$ cat src/rtl/alu_op_sequencer.sv
// rtl/alu_op_sequencer.sv - issue stage driving a 32-bit ALU, 64-bit add/sub in two carry-chained passes
//
// Ports:
//   clk, reset_n                     clock, asynchronous active-low reset
//   cmd_valid/cmd_ready              command handshake; cmd_op, cmd_a, cmd_b payload
//   alu_in1/alu_in2/alu_binvert/
//   alu_cin/alu_operation            ALU control and operands (all 0 outside LO/HI)
//   alu_result/alu_carry             combinational ALU result and carry-out
//   rsp_valid/rsp_ready              response handshake
//   rsp_data, rsp_carry, rsp_zero,
//   rsp_neg                          registered result and flags
//   rsp_ovf                          signed overflow flag, only when ALU_SEQ_OVF_EN is defined
module alu_op_sequencer (
    input  logic        clk,
    input  logic        reset_n,
    input  logic        cmd_valid,
    output logic        cmd_ready,
    input  logic [2:0]  cmd_op,
    input  logic [63:0] cmd_a,
    input  logic [63:0] cmd_b,
    output logic [31:0] alu_in1,
    output logic [31:0] alu_in2,
    output logic        alu_binvert,
    output logic        alu_cin,
    output logic [1:0]  alu_operation,
    input  logic [31:0] alu_result,
    input  logic        alu_carry,
    output logic        rsp_valid,
    input  logic        rsp_ready,
    output logic [63:0] rsp_data,
    output logic        rsp_carry,
    output logic        rsp_zero,
    output logic        rsp_neg
`ifdef ALU_SEQ_OVF_EN
    ,
    output logic        rsp_ovf
`endif
);

    localparam logic [2:0] OP_AND32 = 3'b000;
    localparam logic [2:0] OP_OR32  = 3'b001;
    localparam logic [2:0] OP_ADD32 = 3'b010;
    localparam logic [2:0] OP_SUB32 = 3'b011;
    localparam logic [2:0] OP_SLT32 = 3'b100;
    localparam logic [2:0] OP_ADD64 = 3'b101;
    localparam logic [2:0] OP_SUB64 = 3'b110;
    localparam logic [2:0] OP_CLR   = 3'b111;

    typedef enum logic [1:0] {IDLE, LO, HI, RESP} state_t;

    state_t      state_q, state_d;
    logic [2:0]  op_q, op_d;
    logic [63:0] a_q, a_d, b_q, b_d;
    logic [63:0] data_q, data_d;
    logic        carry_q, carry_d;
    logic        rsp_carry_q, rsp_carry_d;
    logic        zero_q, zero_d;
    logic        neg_q, neg_d;

    logic        is_sub;
    logic        y_msb;
    logic        ovf_w;

    assign is_sub = (op_q == OP_SUB32) || (op_q == OP_SLT32) || (op_q == OP_SUB64);

    // Overflow of the pass currently on the ALU, taken from its bit 31.
    assign y_msb = alu_binvert ? ~alu_in2[31] : alu_in2[31];
    assign ovf_w = (alu_in1[31] == y_msb) && (alu_result[31] != alu_in1[31]);

    assign cmd_ready = (state_q == IDLE);
    assign rsp_valid = (state_q == RESP);
    assign rsp_data  = data_q;
    assign rsp_carry = rsp_carry_q;
    assign rsp_zero  = zero_q;
    assign rsp_neg   = neg_q;

    always_comb begin
        alu_in1       = 32'd0;
        alu_in2       = 32'd0;
        alu_binvert   = 1'b0;
        alu_cin       = 1'b0;
        alu_operation = 2'b00;
        case (state_q)
            LO: begin
                if (op_q != OP_CLR) begin
                    alu_in1     = a_q[31:0];
                    alu_in2     = b_q[31:0];
                    alu_binvert = is_sub;
                    alu_cin     = is_sub;
                    case (op_q)
                        OP_AND32: alu_operation = 2'b00;
                        OP_OR32:  alu_operation = 2'b01;
                        default:  alu_operation = 2'b10;
                    endcase
                end
            end
            HI: begin
                alu_in1       = a_q[63:32];
                alu_in2       = b_q[63:32];
                alu_binvert   = is_sub;
                alu_cin       = carry_q;
                alu_operation = 2'b10;
            end
            default: ;
        endcase
    end

    always_comb begin
        state_d     = state_q;
        op_d        = op_q;
        a_d         = a_q;
        b_d         = b_q;
        data_d      = data_q;
        carry_d     = carry_q;
        rsp_carry_d = rsp_carry_q;
        zero_d      = zero_q;
        neg_d       = neg_q;
        case (state_q)
            IDLE: begin
                if (cmd_valid) begin
                    op_d    = cmd_op;
                    a_d     = cmd_a;
                    b_d     = cmd_b;
                    state_d = LO;
                end
            end
            LO: begin
                carry_d     = alu_carry;
                rsp_carry_d = 1'b0;
                state_d     = RESP;
                case (op_q)
                    OP_AND32, OP_OR32: data_d = {32'd0, alu_result};
                    OP_ADD32, OP_SUB32: begin
                        data_d      = {32'd0, alu_result};
                        rsp_carry_d = alu_carry;
                    end
                    OP_SLT32: data_d = {63'd0, alu_result[31] ^ ovf_w};
                    OP_ADD64, OP_SUB64: begin
                        data_d[31:0] = alu_result;
                        state_d      = HI;
                    end
                    default: data_d = 64'd0;
                endcase
                zero_d = (data_d == 64'd0);
                neg_d  = data_d[31];
            end
            HI: begin
                data_d[63:32] = alu_result;
                rsp_carry_d   = alu_carry;
                zero_d        = (data_d == 64'd0);
                neg_d         = alu_result[31];
                state_d       = RESP;
            end
            RESP: begin
                if (rsp_ready) begin
                    state_d = IDLE;
                end
            end
            default: state_d = IDLE;
        endcase
    end

    always_ff @(posedge clk or negedge reset_n) begin
        if (!reset_n) begin
            state_q     <= IDLE;
            op_q        <= 3'd0;
            a_q         <= 64'd0;
            b_q         <= 64'd0;
            data_q      <= 64'd0;
            carry_q     <= 1'b0;
            rsp_carry_q <= 1'b0;
            zero_q      <= 1'b0;
            neg_q       <= 1'b0;
        end else begin
            state_q     <= state_d;
            op_q        <= op_d;
            a_q         <= a_d;
            b_q         <= b_d;
            data_q      <= data_d;
            carry_q     <= carry_d;
            rsp_carry_q <= rsp_carry_d;
            zero_q      <= zero_d;
            neg_q       <= neg_d;
        end
    end

`ifdef ALU_SEQ_OVF_EN
    logic ovf_q;

    // The 64-bit LO pass clears the flag; the HI pass then supplies the real value.
    always_ff @(posedge clk or negedge reset_n) begin
        if (!reset_n) begin
            ovf_q <= 1'b0;
        end else if (state_q == LO) begin
            ovf_q <= ((op_q == OP_ADD32) || (op_q == OP_SUB32)) ? ovf_w : 1'b0;
        end else if (state_q == HI) begin
            ovf_q <= ovf_w;
        end
    end

    assign rsp_ovf = ovf_q;
`endif

endmodule

$ cat config.mk
export PLATFORM = ihp-sg13g2
export DESIGN_NAME = alu_op_sequencer
export DESIGN_NICKNAME = d
export VERILOG_FILES = /design/src/rtl/alu_op_sequencer.sv
export SDC_FILE = /design/constraint.sdc
export NUM_CORES = 1
export LEC_CHECK = 0
export BUFFER_PORTS_ARGS = -buffer_cell sg13g2_buf_2
export CAP_MARGIN = 20
export CORE_MARGIN = 18
export CORE_UTILIZATION = 57
export CTS_BUF_LIST = sg13g2_buf_8
export DETAILED_ROUTE_END_ITERATION = 7
export GPL_TIMING_DRIVEN = 0
export PLACE_DENSITY = 0.89
export SLEW_MARGIN = 25
export SYNTH_ARGS = -nofsm -noshare
export SYNTH_HDL_FRONTEND = slang
export SYNTH_SLANG_ARGS = --single-unit
$ cat constraint.sdc
create_clock -name clk -period 2.19 [get_ports clk]
set_input_delay 0 -clock clk [delete_from_list [all_inputs] [get_ports clk]]
set_output_delay 0 -clock clk [all_outputs]
set_load 0.02 [all_outputs]
Yosys cells after proc, flatten, opt, wreduce, memory -nomap -nowiden
Index checks and enable logic that the tools add are counted.
{"block": "totals", "reg_bits": 201, "inputBits": 168, "wordCells": 63}
{"block": "op_classes", "eq_ne": 14, "n_mux": 24, "bitwise_logic": 2, "n_reduce_logical": 13}
{"cell": "$pmux 32 s2", "n": 4}
{"cell": "$mux 32", "n": 5}
{"cell": "$logic_not 64->1", "n": 2}
{"cell": "$pmux 1 s2", "n": 5}
{"cell": "$eq 3x3->1 const B", "n": 3}
{"cell": "$pmux 2 s2", "n": 2}
{"cell": "$pmux 2 s4", "n": 1}
{"cell": "$eq 3x2->1 const B", "n": 2}
{"cell": "$mux 2", "n": 3}
{"cell": "$reduce_or 6->1", "n": 1}
{"cell": "$eq 2x2->1 const B", "n": 2}
{"cell": "$mux 1", "n": 4}
{"cell": "$reduce_and 2->1", "n": 2}
{"cell": "$reduce_or 2->1", "n": 2}
{"cell": "$eq 3x1->1 const B", "n": 1}
{"cell": "$logic_not 3->1", "n": 1}
{"cell": "$ne 3x3->1 const B", "n": 1}
{"cell": "$eq 2x1->1 const B", "n": 1}
{"cell": "$logic_not 2->1", "n": 1}
{"cell": "$logic_or 1x1->1", "n": 2}
{"cell": "$ne 2x1->1 const B", "n": 1}
{"cell": "$ne 2x2->1 const B", "n": 1}
{"cell": "$reduce_bool 2->1", "n": 1}
{"cell": "$eq 1x1->1", "n": 1}
{"cell": "other kinds (4)", "n": 4}

Longest topological paths before layout
Gate-level depths: netlist of run 1.
{"block": "depth", "depth_word": 13, "ltp_mapped": 9, "mapped_depth_nobuf": 6}

Worst setup path after synthesis of run 1
Ideal clock, no wire load.
{"block": "synth_path", "path_type": "reg-to-reg", "startpoint": "register state_q[0]", "endpoint": "register op_q[2]", "setup_ns": 0.118, "arrival_ns": 0.960, "t_required_ns": 2.072, "slack_ns": 1.112, "stages_incl_launch_ff": 8, "path_buffers": 4, "synth_period_minus_slack_ns": 1.078, "cell_sequence": "dfrbpq_1 -> buf_8 -> nor2_2 -> nand2_1 -> buf_1 -> buf_4 -> buf_2 -> mux2_1"}
{"block": "synth_via", "elab_chain_cells": 2}
{"item": "start, declared", "line": "51", "rtl": "state_t state_q, state_d;"}
{"item": "start signal, assigned", "line": "175", "rtl": "state_q <= state_d;"}
{"item": "$logic_not 2->1"}
{"item": "net cmd_ready", "line": "17", "rtl": "output logic cmd_ready,"}
{"item": "$reduce_and 2->1 (no line)"}
{"item": "end signal, assigned", "line": "176", "rtl": "op_q <= op_d;"}
{"item": "end, declared", "line": "52", "rtl": "logic [2:0] op_q, op_d;"}
The timed path passes the listed nets, and every way through them passes these cells.
A chain may end at the register's enable or synchronous reset.

Worst setup path after layout of run 1
{"block": "layout_path", "startpoint": "register state_q[1]", "endpoint": "output port alu_in1[22]"}
{"block": "layout_via", "elab_chain_cells": 2, "word_cells_on_any_way": 3, "cone_classes": "2 x eq/ne; 1 x mux"}
{"item": "$eq 2x2->1 or $eq 2x1->1 (tied branches)", "line": "83", "rtl": "case (state_q)"}
{"item": "$pmux 32 s2 (*)", "line": "83"}
{"item": "end, declared", "line": "21", "rtl": "output logic [31:0] alu_in1,"}
Mark *: on every way between the ends. The rest lies on a longest branch, timed or not.

==> results of run 1 <==
## area by class of cell
class	count	area share (%)
multi-input combinational	410	22.4
timing repair buffer	554	26.4
inverter	122	2.87
clock inverter	2	0.102
sequential	201	42.6
buffer	55	2.33
clock buffer	33	3.37
## through the flow
step	std cells	setup TNS, ns	setup slack, ns	total power [mW]	area, um^2
3_3_place_gp	1092	-72.25	-0.406	12.6	19000
2_1_floorplan	788	0	1.11	10.9	16200
5_1_grt	1377	0	0.0304	16.3	23100
3_5_place_dp	1173	0	0.306	13.0	19600
4_1_cts	1375	0	0.0518	15.2	23100
6_report	1377	0	0.144	15.8	23100
## critical path, stage by stage, from the launching register on
cell and delay [ns]:
dfrbpq_1 0.18, buf_8 0.07, buf_1 0.12, nor2b_1 0.08
buf_4 0.13, and2_1 0.13, buf_8 0.09, buf_1 0.24
buf_1 0.18, buf_1 0.22, a22oi_1 0.14, inv_1 0.08
buf_2 0.12
## flip-flops by register name (all words and copies together) (netlist names)
signal and flops:
a_q 64, b_q 64, rsp_data 64, op_q 3
state_q 2, carry_q 1, rsp_carry 1, rsp_neg 1
rsp_zero 1
## layer usage
metal   global-route usage [%]  vias to the layer above  share of wire [%]
Metal1                       -                     4098                  -
Metal2                    42.0                     4525                 48
Metal3                    24.4                      667                 42
Metal4                    2.79                       14                 10
Metal5                  0.0417                        -               0.20
## cell families after synthesis
kind of cell    synth area share, %
xor+xnor                     0.0895
buf+inv                        7.42
mux                            15.1
flops                          60.7
simple gates                   6.67
compound gates                 10.0
## power by group
group          switching, mW  internal, mW  total [mW]
combinational           3.06          2.38        5.43
clock                  0.985          1.12        2.11
sequential             0.909          7.36        8.26
## cells in the final DEF, fill, tap and decap left out, drive strengths merged
cell / netlist / layout
a21o: 3 / 3
a21oi: 17 / 17
a221oi: 1 / 1
a22oi: 90 / 90
and2: 4 / 4
and4: 2 / 2
buf: 55 / 475
dfrbpq: 201 / 201
dlygate4sd3: 0 / 167
inv: 122 / 124
mux2: 135 / 135
nand2: 21 / 21
nand2b: 5 / 5
nand3: 34 / 34
nand3b: 2 / 2
nand4: 3 / 3
nor2: 4 / 4
nor2b: 4 / 4
nor3: 2 / 2
nor4: 24 / 24
o21ai: 48 / 48
or2: 9 / 9
or4: 1 / 1
xor2: 1 / 1
## path summary, 6_finish.rpt
check | from | end | slack [ns] | depth (start not counted)
worst max-delay path | state_q[1] | alu_in1[22] | 0.14 | 12
worst min-delay path | reset_n | rsp_data[4] | 0.18 | 2
worst max register to register | state_q[0] | b_q[57] | 0.21 | 10
worst min register to register | rsp_data[27] | rsp_data[27] | 0.32 | 2
max in group asynchronous | reset_n | a_q[32] | 0.94 | 5
min in group clk | cmd_a[25] | a_q[25] | 0.28 | 3
## timing repair
| item | 4_1_cts | 5_1_grt |
|---|---|---|
| setup buffers | 0 | 0 |
| hold buffers | 167 | 0 |
| hold endpoints to repair | 199 | 0 |
| endpoints found under the setup margin | 0 | 16 |
| resized for setup | 0 | 4 |
==> summary.txt, run 1 <==
Timing
  – Max-fanout violation count: 0
  – Final setup viols: 0
  – Fmax: 0.489 GHz
  – Slew Viols, Final: 0
  – Tcrit/Tclk final: 93.4%
  – Worst-case hold slack: 0.182 ns
  – Final Hold Fails: 0
  – Fin Clk Skew: 0.0113 ns
  – Worst slew pin tran: 0.397 ns
  – RSZ-0062 raised after global routing: false
  – Minimum clock period: 2.05 ns
  – Rel. slew slack: 84.2%

Critical path
  – Setup crit end kind: output pin
  – Critical Path AT: 2.05 ns
  – Crit-path max FO: 8
  – Crit Path Class: flip-flop to output pin
  – Type of origin of the critical path: flip-flop
  – CP required: 2.19 ns

Detailed routing
  – Drt first pass iters: 5
  – 1st-iter DRT viols: 1025
  – # DRC: 0
  – Metal2 WL: 26000 um
  – Vias/cell: 6.76
  – Via Count: 9304
  – Metal3 WL: 22600 um
  – WL per Instance: slightly below 40 um
  – Wirelength, routed: ~54000 um
  – Antenna Violating Nets Remaining: 0
  – Wire length on Metal4: around 5400 um

Clock network
  – Worst-path clk slew: 0.03 ns
  – Total CTS buffers: 31
  – H-tree levels: 2
  – CTS tree: built
  – Clk sink count: between 200 and 250
  – Clock buffer depth: 3
  – Root Driver: buf_8
  – Clock Latency Late Sink: ~0.28 ns

GRT
  – Initial antenna violation count: 0
  – Gr usage total: 16.7%
  – Grt total ovfl: 0
  – Pin count of the biggest net entering global routing: 11
  – Global-route wire length before repair: 77700 um
  – Vias in the first global route: 9406

Synthesis
  – Post-synth top cells: dfrbpq_1 (201), mux2_1 (135), inv_1 (122)
  – Cell accounting for the most synthesized area: dfrbpq_1
  – Avg Cell Area, Syn: slightly above 20 um^2
  – Top-area cell type share of the netlist area: 60.7%
  – Synth Flop Type: dfrbpq_1
  – Post-Syn Nets: approximately 960
  – Most common cell in the netlist: dfrbpq_1
  – Gate Count Post-Synth: roughly 790
  – Synthesis Warnings: 1
  – Distinct cells, synth: 30
  – Mapped Area: 0.0162 mm^2
  – Synth Register Bits: 201
  – Register area share after synthesis: 60.7%
  – Area contributors post-synth: dfrbpq_1 (61%), mux2_1 (15%), a22oi_1 (6.0%)

Floorplan
  – CORE AREA: 0.0279 mm^2
  – Tap cells: 0
  – Top-Level Pins: 305
  – Die height: a little over 200 um
  – Die X: 205 um
  – Site Rows: 44
  – Initial Util: 58.1%
  – Die Area: 0.0419 mm^2

Worst hold path
  – Worst hold path type: input port to async pin

Final layout
  – Sequential Area: 0.00985 mm^2
  – Area occupied by multi-input gates: slightly above 0.005 mm^2
  – Area delta synth->final: 42.5%
  – Number of diodes: 0
  – Layout Nets: 1543
  – Layout cell share with drive strength beyond 1: 27.2%
  – Fin util: 82.7%
  – # fillers: roughly 780

Power
  – PwrDens: 684 mW/mm^2
  – Leak: 565 nW
  – VDD IR max: 5790 uV

Place
  – RD Place Congestion: 0.601
  – Placed wire-length estimate: 33500 um
  – Number of port buffers: 304

Run status
  – Outcome: finished, final reports clean

Run
  – Max-Cap Viols: 0
Note: power is estimated with default switching activity, not from simulation.
==> run 2, diff against run 1 <==
--- a/config.mk
+++ b/config.mk
@@ -8,11 +8,11 @@
 export BUFFER_PORTS_ARGS = -buffer_cell sg13g2_buf_2
 export CAP_MARGIN = 20
 export CORE_MARGIN = 18
-export CORE_UTILIZATION = 57
+export CORE_UTILIZATION = 53
 export CTS_BUF_LIST = sg13g2_buf_8
 export DETAILED_ROUTE_END_ITERATION = 7
 export GPL_TIMING_DRIVEN = 0
-export PLACE_DENSITY = 0.89
+export PLACE_DENSITY = 0.84
 export SLEW_MARGIN = 25
 export SYNTH_ARGS = -nofsm -noshare
 export SYNTH_HDL_FRONTEND = slang
==> constraint.sdc (replaced) <==
create_clock -name clk -period 2.05 [get_ports clk]
set_input_delay 0 -clock clk [delete_from_list [all_inputs] [get_ports clk]]
set_output_delay 0 -clock clk [all_outputs]
set_load 0.02 [all_outputs]
==> summary.txt, run 2 (synthesis results as in run 1) <==
Detailed routing
  – Metal3 WL: 21800 um
  – Top Metal Used: Metal5
  – Wire length on Metal4: 4260 um
  – 1st-iter DRT viols: 723
  – Drt first pass iters: 5
  – Metal2 WL: between 20000 and 30000 um
  – Via Count: 9084
  – # DRC: 0
  – Antenna Violating Nets Remaining: 0
  – Wirelength, routed: 51700 um
  – Vias/cell: roughly 6.6
  – WL per Instance: 37.5 um

Place
  – Placed wire-length estimate: about 33000 um
  – RD Place Congestion: 0.595
  – Placed cells: 1176
  – Number of port buffers: slightly above 300

Final layout
  – Layout Nets: 1544
  – Area delta synth->final: 42.7%
  – Most frequent cells in the layout: buf_2 (333), dfrbpq_1 (201), dlygate4sd3_1 (167)
  – Number of diodes: 0
  – # fillers: 1060
  – Layout cell share with drive strength beyond 1: 27.6%
  – Post-Layout Cell Count: around 1400
  – Commonest non-fill, non-tap cell in the layout: buf_2

Critical path
  – Setup crit end kind: flip-flop
  – Reg-to-reg slack, setup: 0.08 ns
  – Crit-path most repeated cell: buf_1
  – Cell Chain, Critical Path: buf_8 -> buf_1 -> nor2_2 -> nand2_1 -> buf_1 -> buf_4 -> buf_1 -> buf_2 -> buf_1 -> mux2_1
  – Type of origin of the critical path: flip-flop
  – Critical Path AT: 2.13 ns
  – CP required: 2.21 ns
  – Critical path's largest stage delay: 0.24 ns
  – Crit Path Class: flip-flop to flip-flop
  – Crit-path slowest cell: buf_1
  – Crit-path max FO: 8

Power
  – VDD IR max: 9830 uV
  – Net Sw Power: 5.11 mW
  – Power Internal: roughly 12 mW
  – Switching part of the total power: 30.6%
  – Seq pwr share: 52.4%
  – Comb power frac: 34.3%
  – Leak: 693 nW
  – Clock share of power: 13.3%
  – PwrDens: between 700 and 800 mW/mm^2

Clock network
  – Root Driver: buf_8
  – Worst-path clk slew: 0.04 ns
  – Clock buffer depth: 3
  – Total CTS buffers: 31
  – Clk sink count: around 200
  – H-tree levels: 2
  – CTS tree: built
  – Clock Latency Late Sink: 0.27 ns

Floorplan
  – Site Rows: 46
  – Die height: between 200 and 250 um
  – Initial Util: 53.5%
  – Die Area: 0.0445 mm^2
  – CORE AREA: 0.0303 mm^2
  – Die X: about 210 um
  – Tap cells: 0
  – Top-Level Pins: ~310

Run status
  – Outcome: finished, final reports clean

Timing
  – Minimum clock period: 1.97 ns
  – Rel. slew slack: 85.1%
  – Fin Clk Skew: between 0.006 and 0.007 ns
  – Tcrit/Tclk final: 96.3%
  – Slew Viols, Final: 0
  – Max-fanout violation count: 0
  – Final Hold Fails: 0
  – Final setup viols: 0
  – RSZ-0062 raised after global routing: false
  – Worst slew pin tran: about 0.37 ns
  – Fmax: 0.507 GHz
  – Setup TNS: 0 ns

GRT
  – Vias in the first global route: ~9300
  – Pin count of the biggest net entering global routing: 9
  – Gr usage total: about 15%
  – Grt total ovfl: 0
  – Initial antenna violation count: 0
  – Global-route wire length before repair: 75600 um

Run
  – Max-Cap Viols: 0

Worst hold path
  – Worst hold path type: input port to flip-flop
run 2: per-stage QoR:
step	power, mW	hold slack, ns	setup WS [ns]	area [um^2]	utilization (%)
final	16.7	0.285	0.0758	23100	76.4
after global routing	17.3	0.275	0.00861	23100	76.4
after CTS	16.2	0.271	0.00314	23100	76.3
after detailed placement	13.9	0.186	0.147	19600	64.7
after global placement	13.5	0.184	-0.590	19000	62.6
after floorplan	11.6	0.0970	0.972	16200	-
run 2: area by class of cell:
type / count / area, um^2 / share of cell area (%)
flip-flops and latches: 201 / 9850 / 42.5
repair buffers: 555 / 6120 / 26.4
multi-input cells: 410 / 5170 / 22.4
clock buffers: 33 / 778 / 3.36
inverters: 122 / 664 / 2.87
plain buffers: 55 / 539 / 2.33
clock inverters: 2 / 23.6 / 0.102
run 2: per-layer routing:
| layer | vias to the layer above | GRT usage, % |
|---|---|---|
| Metal1 | 4104 | - |
| Metal2 | 4465 | 38.2 |
| Metal3 | 507 | 22.0 |
| Metal4 | 8 | 2.05 |
| Metal5 | - | 0.140 |
run 2: power by group through the flow:
stage,Combinational [mW],Sequential [mW],Clock (mW)
final,5.73,8.76,2.23
after floorplan,2.92,8.70,0
after global routing,6.11,8.87,2.34
after detailed placement,5.22,8.64,0
after global placement,4.85,8.63,0
after CTS,5.44,8.62,2.17
run 2: final timing paths:
| kind | start | end | depth (start not counted) |
|---|---|---|---|
| setup / recovery | state_q[0] | b_q[28] | 10 |
| hold / removal | cmd_a[20] | a_q[20] | 3 |
| setup reg to reg | state_q[0] | b_q[28] | 10 |
| hold reg to reg | rsp_data[27] | rsp_data[27] | 2 |
| max in group asynchronous | reset_n | rsp_data[18] | 6 |
| min in group asynchronous | reset_n | b_q[5] | 3 |
run 2: critical path: cells and delay by family, from the launching register on:
kind                   cells  cell delay, ns
DFF                        1            0.22
muxes                      1            0.23
and+or+nand+nor            2            0.20
buffers and inverters      7            1.20
run 2: repair_timing:
item | 4_1_cts | 5_1_grt
setup endpoints to repair | 16 | 69
hold endpoints to repair | 199 | 0
gates resized for setup | 1 | 10
hold buffers | 167 | 0
setup buffers | 0 | 0
==> run 3, diff against run 2 <==
--- a/config.mk
+++ b/config.mk
@@ -6,7 +6,8 @@
 export NUM_CORES = 1
 export LEC_CHECK = 0
 export BUFFER_PORTS_ARGS = -buffer_cell sg13g2_buf_2
-export CAP_MARGIN = 20
+export CAP_MARGIN = 25
+export CORE_ASPECT_RATIO = 1.5
 export CORE_MARGIN = 18
 export CORE_UTILIZATION = 53
 export CTS_BUF_LIST = sg13g2_buf_8
==> summary.txt, run 3 (synthesis results as in run 1) <==
GRT
  – Vias in the first global route: 9073
  – Gr usage total: 14.9%
  – Global-route wire length before repair: 74000 um
  – Pin count of the biggest net entering global routing: 9
  – Initial antenna violation count: 0
  – Grt total ovfl: 0

Timing
  – Final Hold Fails: 0
  – RSZ-0062 raised after global routing: false
  – Minimum clock period: between 1.5 and 2 ns
  – Max-fanout violation count: 0
  – Final setup viols: 0
  – Worst slew pin tran: between 0.3 and 0.4 ns
  – Rel. slew slack: 84.9%
  – Slew Viols, Final: 0
  – Worst-case hold slack: 0.277 ns
  – Final worst-path setup slack: between 0.1 and 0.15 ns
  – Fin Clk Skew: around 0.011 ns
  – Fmax: slightly above 0.5 GHz
  – Setup TNS: 0 ns
  – Tcrit/Tclk final: 94.9%

Clock network
  – CTS tree: built
  – Setup Buffers After CTS: 0
  – Root Driver: buf_8
  – Clk sink count: about 200
  – Worst-path clk slew: about 0.030 ns
  – H-tree levels: 2
  – Clock Latency Late Sink: 0.27 ns
  – Clock buffer depth: 3
  – Total CTS buffers: 31

Final layout
  – Commonest non-fill, non-tap cell in the layout: buf_2
  – Area delta synth->final: 42.7%
  – Layout Nets: 1545
  – Post-Layout Cell Count: about 1400
  – Number of diodes: 0
  – Layout cell share with drive strength beyond 1: 27.3%
  – Fin util: about 77%
  – Most frequent cells in the layout: buf_2 (330), dfrbpq_1 (201), dlygate4sd3_1 (167)
  – Design area: 0.0231 mm^2

Floorplan
  – Die Area: 0.0448 mm^2
  – Tap cells: 0
  – Die height: 250 um
  – Initial Util: 53.8%
  – Top-Level Pins: 305
  – CORE AREA: 0.0302 mm^2
  – Die X: 179 um
  – Site Rows: 56

Detailed routing
  – Drt first pass iters: 5
  – WL per Instance: 37.3 um
  – Vias/cell: 6.56
  – Antenna Violating Nets Remaining: 0
  – # DRC: 0
  – Via Count: 9050
  – 1st-iter DRT viols: around 850
  – Wirelength, routed: 51500 um

Power
  – VDD IR max: 13400 uV
  – PwrDens: 723 mW/mm^2
  – Pwr Total: 16.7 mW
  – Leak: 691 nW

Place
  – RD Place Congestion: 0.578
  – Placed cells: 1177
  – Placed wire-length estimate: 33700 um
  – Area after DPL: roughly 0.020 mm^2
  – Dpl ws: 0.0359 ns
  – Number of port buffers: 304

Critical path
  – Critical Path AT: about 2.1 ns
  – CP required: 2.19 ns
  – Type of origin of the critical path: flip-flop
  – Crit Path Class: flip-flop to flip-flop
  – Reg-to-reg slack, setup: ~0.10 ns
  – Setup crit end kind: flip-flop
  – RR Startpoint: state_q[0]
  – Crit-path max FO: 8
  – Worst R2R End: b_q[25]
  – R2r worst-path depth: 10

Run
  – Max-Cap Viols: 0

Worst hold path
  – Worst hold path type: input port to async pin

Run status
  – Outcome: finished, final reports clean
[run 3: cell count changes in the layout (fill, tap and decap cells not counted)]
cell | before | now
buf_1 | 101 | 105
buf_2 | 333 | 330
[run 3: repair_timing]
item                                   CTS  global route
endpoints found under the hold margin  199             0
gates resized for setup                  2             6
hold buffers                           167             0
setup endpoints to repair               16            88
[run 3: critical path, stage by stage (launching register included)]
cell and delay, ns:
dfrbpq_1 0.22, buf_8 0.09, buf_1 0.16, nor2_2 0.11, nand2_1 0.08, buf_1 0.17
buf_4 0.16, buf_2 0.18, buf_2 0.15, buf_1 0.27, mux2_1 0.24
[run 3: worst max-delay path by stage]
stage | from | to | slack (ns) | cells after the start
2_1_floorplan | state_q[0] | op_q[2] | 0.97 | 7
3_3_place_gp | reset_n | a_q[45] | -0.59 | 1
3_5_place_dp | state_q[0] | b_q[39] | 0.04 | 10
4_1_cts | state_q[0] | b_q[39] | 0.04 | 10
5_1_grt | state_q[1] | alu_in1[21] | 0.01 | 12
6_report | state_q[0] | b_q[25] | 0.10 | 10
[run 3: routing by layer]
layer | wire length, um | GRT usage [%] | vias up
Metal5 | 8 | 0 | -
Metal4 | 4210 | 1.33 | 4
Metal3 | 20500 | 20.2 | 555
Metal2 | 26700 | 40.2 | 4397
Metal1 | - | - | 4094
[run 3: area by class of cell]
| cell class | count | area, um^2 |
|---|---|---|
| Multi-Input combinational cell | 410 | 5170 |
| Fill cell | 1015 | 7030 |
| Sequential cell | 201 | 9850 |
| Inverter | 122 | 664 |
| Clock inverter | 2 | 23.6 |
| Timing Repair Buffer | 556 | 6120 |
| Clock buffer | 33 | 778 |
| Buffer | 55 | 539 |
[run 3: where the power goes]
part / internal (mW) / switching (mW) / total, mW
sequential: 7.86 / 0.872 / 8.73
combinational: 2.55 / 3.23 / 5.78
clock: 1.20 / 1.02 / 2.22
